**src/rtl/serial_adder_if.sv**
```systemverilog
// Host-side bundle for the bit-serial adder: launch request, operands and registered result.
// START is only honoured while the adder is idle; it is never queued.
`timescale 1ns/1ps
interface serial_adder_if #(
   parameter int WIDTH = 8
);
   logic             START;
   logic [WIDTH-1:0] A;
   logic [WIDTH-1:0] B;
   logic             CIN;
   logic             BUSY;
   logic             DONE;
   logic [WIDTH-1:0] SUM;
   logic             COUT;

   modport master (
      output START, A, B, CIN,
      input  BUSY, DONE, SUM, COUT
   );

   modport slave (
      input  START, A, B, CIN,
      output BUSY, DONE, SUM, COUT
   );
endinterface

```
**src/rtl/serial_adder.sv**
```systemverilog
// Bit-serial WIDTH-bit adder, one full-adder bit per clock, LSB first; DONE pulses WIDTH+1 edges after acceptance.
// START is only sampled in IDLE; requests while busy or done are dropped, issue interval is WIDTH+2 cycles.
`timescale 1ns/1ps
module serial_adder #(
   parameter int WIDTH = 8
) (
   input  logic          CLKIN,
   input  logic          RESET,
   serial_adder_if.slave bus
);
   localparam int CW = (WIDTH > 1) ? $clog2(WIDTH) : 1;
   localparam logic [CW-1:0] LAST = CW'(WIDTH - 1);

   typedef enum logic [1:0] {
      S_IDLE = 2'd0,
      S_RUN  = 2'd1,
      S_DONE = 2'd2
   } state_t;

   state_t           state, state_nxt;
   logic [WIDTH-1:0] sha, sha_nxt;
   logic [WIDTH-1:0] shb, shb_nxt;
   logic [WIDTH-1:0] shs, shs_nxt;
   logic [WIDTH-1:0] sum_q, sum_nxt;
   logic             carry, carry_nxt;
   logic             cout_q, cout_nxt;
   logic [CW-1:0]    cnt, cnt_nxt;
   logic             bit_s;
   logic             bit_c;

   assign bit_s = sha[0] ^ shb[0] ^ carry;
   assign bit_c = (sha[0] & shb[0]) | (sha[0] & carry) | (shb[0] & carry);

   always_ff @(posedge CLKIN) begin
      if (RESET) begin
         state  <= S_IDLE;
         sha    <= '0;
         shb    <= '0;
         shs    <= '0;
         sum_q  <= '0;
         carry  <= 1'b0;
         cout_q <= 1'b0;
         cnt    <= '0;
      end else begin
         state  <= state_nxt;
         sha    <= sha_nxt;
         shb    <= shb_nxt;
         shs    <= shs_nxt;
         sum_q  <= sum_nxt;
         carry  <= carry_nxt;
         cout_q <= cout_nxt;
         cnt    <= cnt_nxt;
      end
   end

   always_comb begin
      state_nxt = state;
      sha_nxt   = sha;
      shb_nxt   = shb;
      shs_nxt   = shs;
      sum_nxt   = sum_q;
      carry_nxt = carry;
      cout_nxt  = cout_q;
      cnt_nxt   = cnt;
      case (state)
         S_IDLE: begin
            if (bus.START) begin
               sha_nxt   = bus.A;
               shb_nxt   = bus.B;
               carry_nxt = bus.CIN;
               shs_nxt   = '0;
               cnt_nxt   = '0;
               state_nxt = S_RUN;
            end
         end
         S_RUN: begin
            // Sum bits enter at the MSB so after WIDTH shifts bit 0 holds the LSB result.
            shs_nxt   = (shs >> 1) | (WIDTH'(bit_s) << (WIDTH - 1));
            sha_nxt   = sha >> 1;
            shb_nxt   = shb >> 1;
            carry_nxt = bit_c;
            cnt_nxt   = cnt + CW'(1);
            if (cnt == LAST) begin
               sum_nxt   = shs_nxt;
               cout_nxt  = bit_c;
               state_nxt = S_DONE;
            end
         end
         S_DONE: begin
            state_nxt = S_IDLE;
         end
         default: begin
            state_nxt = S_IDLE;
         end
      endcase
   end

   assign bus.BUSY = (state == S_RUN);
   assign bus.DONE = (state == S_DONE);
   assign bus.SUM  = sum_q;
   assign bus.COUT = cout_q;
endmodule

```
**src/flat_wrapper.sv**
```systemverilog
// flat-port wrapper written by rule: the top's interface ports become plain ports
module serial_adder_flat 
#(
   parameter int WIDTH = 8
)
  (CLKIN, RESET, bus_START, bus_A, bus_B, bus_CIN, bus_BUSY, bus_DONE, bus_SUM, bus_COUT);
  serial_adder_if #(.WIDTH(WIDTH)) bus_i ();
  input  logic CLKIN;
  input  logic RESET;
  input wire logic [$bits(bus_i.START)-1:0] bus_START;
  input wire logic [$bits(bus_i.A)-1:0] bus_A;
  input wire logic [$bits(bus_i.B)-1:0] bus_B;
  input wire logic [$bits(bus_i.CIN)-1:0] bus_CIN;
  output wire logic [$bits(bus_i.BUSY)-1:0] bus_BUSY;
  output wire logic [$bits(bus_i.DONE)-1:0] bus_DONE;
  output wire logic [$bits(bus_i.SUM)-1:0] bus_SUM;
  output wire logic [$bits(bus_i.COUT)-1:0] bus_COUT;
  assign bus_i.START = bus_START;
  assign bus_i.A = bus_A;
  assign bus_i.B = bus_B;
  assign bus_i.CIN = bus_CIN;
  assign bus_BUSY = bus_i.BUSY;
  assign bus_DONE = bus_i.DONE;
  assign bus_SUM = bus_i.SUM;
  assign bus_COUT = bus_i.COUT;
  serial_adder #(.WIDTH(WIDTH)) u_core (.CLKIN(CLKIN), .RESET(RESET), .bus(bus_i));
endmodule
```
**config.mk**
```make
export PLATFORM = asap7
export DESIGN_NAME = serial_adder_flat
export DESIGN_NICKNAME = d
export VERILOG_FILES = /design/src/rtl/serial_adder_if.sv /design/src/rtl/serial_adder.sv /design/src/flat_wrapper.sv
export SDC_FILE = /design/constraint.sdc
export NUM_CORES = 1
export LEC_CHECK = 0
export BUFFER_PORTS_ARGS = -buffer_cell BUFx2_ASAP7_75t_R
export CAP_MARGIN = 20
export CORE_MARGIN = 1.2
export CORE_UTILIZATION = 35
export CORNER = BC
export DETAILED_ROUTE_END_ITERATION = 12
export PLACE_DENSITY_LB_ADDON = 0.3
export SYNTH_ARGS = -nofsm -noshare
export SYNTH_HDL_FRONTEND = slang
export SYNTH_SLANG_ARGS = --single-unit
```
**constraint.sdc**
```tcl
# times in ps, capacitances in fF
create_clock -name CLKIN -period 185 [get_ports CLKIN]
set_clock_uncertainty 5 [all_clocks]
set_input_delay 55.5 -clock CLKIN [delete_from_list [all_inputs] [get_ports CLKIN]]
set_output_delay 55.5 -clock CLKIN [all_outputs]
set_load 3 [all_outputs]
```
**Word level (Yosys, flattened, before mapping)**

Index checks and enable logic that the tools add are counted.

- Bits of input ports: 20
- Register bits: 39
- Output and inout port bits: 11
- Word-level logic and storage cells: 40

- Add/sub/neg operators: 1
- Equal/unequal tests: 5
- Reductions and logical operators: 5
- Mux-type cells: 13
- Bitwise logic cells: 8

Operator list:

| operator | count |
|---|---|
| one-hot mux 8 bit (2 select lines) | 3 |
| 2-to-1 mux 8 bit | 3 |
| bitwise OR 7 x 8 -> 8 bit | 1 |
| one-hot mux 3 bit (2 select lines) | 1 |
| AND reduction 2 bit | 3 |
| 2-to-1 mux 2 bit | 2 |
| one-hot mux 2 bit (2 select lines) | 1 |
| adder 3 x 1 -> 3 bit (second input constant) | 1 |
| bitwise AND 1 bit | 3 |
| equality test 3 bit (second input constant) | 1 |
| 2-to-1 mux 3 bit | 1 |
| equality test 2 x 1 -> 1 bit (second input constant) | 1 |
| equality test 2 bit (second input constant) | 1 |
| zero test 2 bit | 1 |
| inequality test 2 x 1 -> 1 bit (second input constant) | 1 |
| inequality test 2 bit (second input constant) | 1 |
| bitwise OR 1 bit | 2 |
| one-hot mux 1 bit (2 select lines) | 1 |
| nonzero test 2 bit | 1 |
| XOR 1 bit | 2 |
| 2-to-1 mux 1 bit | 1 |

**Longest topological paths before layout**

- Depth in word-level cells: 4
- Gate-level depth with buffers: 6
- Gate-level depth less buffers: 4

**Worst setup path after synthesis**

OpenSTA, ideal clock, no wires.

- Kind: register -> output
- From: register u_core.state[0]
- To: output port bus_BUSY
- Arrival time: 127.1 ps
- Data required time: 124.5 ps
- Path slack: -2.6 ps
- Cell stages (with the launch flop): 5
- Cell sequence: DFFHQNx1 > INVx2 > NAND2x1 > BUFx2 > INVx1

- Word-level cells in the longest chain between the ends: 1

RTL lines:

| element | RTL line | text |
|---|---|---|
| from (decl) | serial_adder.sv:20 | `state_t state, state_nxt;` |
| from (signal assigned) | serial_adder.sv:45 | `state <= state_nxt;` |
| equality test 2 x 1 -> 1 bit | serial_adder.sv:98 | `assign bus.BUSY = (state == S_RUN);` |
| to (decl) | flat_wrapper.sv:14 | `output wire logic [$bits(bus_i.BUSY)-1:0] bus_BUSY;` |

Every way passes these cells.

**Final worst setup path**

- From: register u_core.state[0]
- To: output port bus_DONE

- Word-level cells in the longest chain between the ends: 1

RTL lines:

| element | RTL line | text |
|---|---|---|
| equality test 2 bit | serial_adder.sv:99 | `assign bus.DONE = (state == S_DONE);` |
| to (decl) | flat_wrapper.sv:15 | `output wire logic [$bits(bus_i.DONE)-1:0] bus_DONE;` |

Every way passes these cells.

==> key figures <==
Clock network
  – Num CTS Buffers: 5
  – Clk sinks: 38
  – Clock Root Buffer: BUFx2
  – H-tree depth: 2
  – CTS Buffer Depth: 2
  – Clk slew on worst S/H paths: 29 ps
  – Clock latency on the worst-skew pair: 40 ps
  – Hold buffer count at CTS: 0
  – CTS tree: built

Cells and area
  – Fin cells: between 200 and 300
  – Synth-to-Final Area Change: 19.8%
  – Layout filler cell count: 374
  – Most common cell after layout, fill and taps aside: DFFHQNx1
  – Final net count: 236
  – Share of cells above drive strength 1: 0.440
  – ANT cells: 0
  – Most frequent cells in the layout: 38 x DFFHQNx1, 33 x BUFx2, 24 x NAND2x1

Place
  – Placed insts: 265
  – Dpl ws: roughly 16 ps
  – IO Port Bufs: 30
  – HPWL after DPL: 283 um
  – Routability congestion estimate: 0.503

Die
  – Die W: 10.9 um
  – Die Ht: 10.9 um
  – Ports: 31
  – Row cnt: 31
  – Initial core utilization: 0.358
  – Die Area: 119 um2
  – Core area: just over 70 um2

Critical path
  – Crit-path max FO: 3
  – CP arrival: around 130 ps
  – CP required: 125 ps
  – R2R depth: 7
  – CP Class: reg2out
  – Setup crit start kind: register
  – Worst setup EP type: output pin

Detailed routing
  – Routed wl M4: 32 um
  – Via/cell ratio: ~5.8
  – Routed WL per cell: 1.44 um
  – Antenna viol nets, final: 0
  – 1st-iter DRT viols: 37
  – DRT Wirelength: 399 um
  – Top Metal Used: M5
  – Via count: 1,609
  – Drt drc: 0
  – DRT M2 WL: 178 um
  – M3 Routed Length: approximately 170 um
  – 1st-pass router iterations: 2

Yosys
  – Synth cell types: 24
  – Mean Syn Cell Area: 0.144 um2
  – Seq/Total Area, Yosys: 0.436
  – Post-synthesis register bit count: 38
  – Mapped Cells: 177
  – Syn Std Cell Area: 25.4 um2
  – YS warnings: 1
  – Syn_nets: 198

Global route
  – First-pass GRT wire length: 676 um
  – Largest net degree at the start of global routing: 27
  – Congestion Overflow GR: 0
  – Total Routing Usage GR: 0.0429
  – Number of global-route vias before repair: ~1,500

Flow run
  – Max Cap Viol: 0

STA
  – # setup viols final: 2
  – Fin crit period: 192 ps
  – Slew margin rel.: 0.786
  – Slack of the critical path: -7.36 ps
  – Final Max Tran Viols: 0
  – Final hold vios: 0
  – Peak Freq: a little over 5 GHz
  – Fin Setup TNS: -11.7 ps
  – Slew at the pin with the worst max-slew slack: 68.5 ps
  – RSZ-0062 raised after global routing: true
  – Final period utilization: 1.04

Min path
  – Tightest Hold Check Type: in2reg
  – Hold path depth: 3

Run status
  – Failing checks: negative setup slack
  – Status: finished, violations left

Power and ir drop
  – Leakage Power: 0.0174 uW
  – Power per cell area: 19,500 nW/um2
  – Max VDD drop: between 0.004 and 0.005 V
## stage by stage
stage | hold slack (ps) | power, uW | utilization | cell area (um2)
2_1_floorplan | 35.3 | 420 | - | 25.4
3_3_place_gp | 36.8 | 438 | 0.411 | 29.1
3_5_place_dp | 36.5 | 438 | 0.411 | 29.1
4_1_cts | 26.5 | 599 | 0.428 | 30.4
5_1_grt | 26.6 | 614 | 0.429 | 30.5
6_report | 27.4 | 595 | 0.429 | 30.5
## report_power, final
group          switching (uW)  leakage [uW]  total (uW)  internal [uW]
clock                     117      0.000397         165           47.8
sequential               10.6       0.00619         335            325
combinational            50.5        0.0109        95.1           44.6
total                     178        0.0174         595            417
## timing repair
| item | in CTS | in global routing |
|---|---|---|
| pin swaps | 1 | 1 |
| setup buffers | 4 | 1 |
| resized for setup | 7 | 0 |
| endpoints found under the setup margin | 2 | 2 |
## worst max-delay path: stages (launching register included)
cell	delay (ps)
DFFHQNx1	47
BUFx3	19
AND2x4	14
BUFx6f	12
## logic make-up (layout without fill, tap and decap cells)
logic type / Yosys count / count (layout) / synth area share
buf+inv: 33 / 72 / 0.0786
fa+ha+maj: 1 / 1 / 0.00803
compound gates: 57 / 57 / 0.308
simple gates: 48 / 48 / 0.170
flops: 38 / 38 / 0.436
## final timing paths
kind	startpoint	to	slack, ps
max reg2reg	u_core.state[1]$_SDFFE_PP0P_	u_core.carry$_SDFFE_PP0P_	6
min reg2reg	u_core.shb[6]$_SDFFE_PP0P_	u_core.shb[6]$_SDFFE_PP0P_	38
min	bus_B[2]	u_core.shb[2]$_SDFFE_PP0P_	27
max	u_core.state[0]$_SDFFE_PP0P_	bus_DONE	-7
## per-layer routing
layer  up-vias  track usage
M6           0            0
M2         840       0.0976
M5           0       0.0188
M1         688            -
M4          20       0.0212
M7           -            0
M3          61       0.0746
## synth_stat cells (all sizes together)
library cell,count,area (um2)
OAI21,2,0.233
FA,1,0.204
AO32,1,0.117
AND2,8,0.700
AOI221,15,3.06
INV,19,0.846
OAI22,7,1.02
AND5,1,0.117
AO21,1,0.0875
OR3,2,0.175
AND4,1,0.102
DFFHQN,38,11.1
AND3,3,0.262
AOI21,1,0.117
OA21,21,2.14
OA211,9,1.05
NOR2,7,0.671
OR4,1,0.102
BUF,14,1.15
NAND2,25,2.19
## sequential cells by signal, summed over array words and instances (netlist names)
name and count:
u_core.bus.SUM 8, u_core.carry 1, u_core.shb 8, u_core.cnt 3, u_core.sha 8, u_core.bus.COUT 1, u_core.shs 7, u_core.state 2
## area by class of cell
type	instances	area, um2	area share
clock buffers	5	0.365	0.0120
clock inverters	3	0.248	0.00813
inverters	19	0.860	0.0282
multi-input cells	106	12.5	0.409
flip-flops and latches	38	11.1	0.364
well taps	62	1.81	0.0593
repair buffers	45	3.65	0.120
Power figures use the tool's default switching activity.
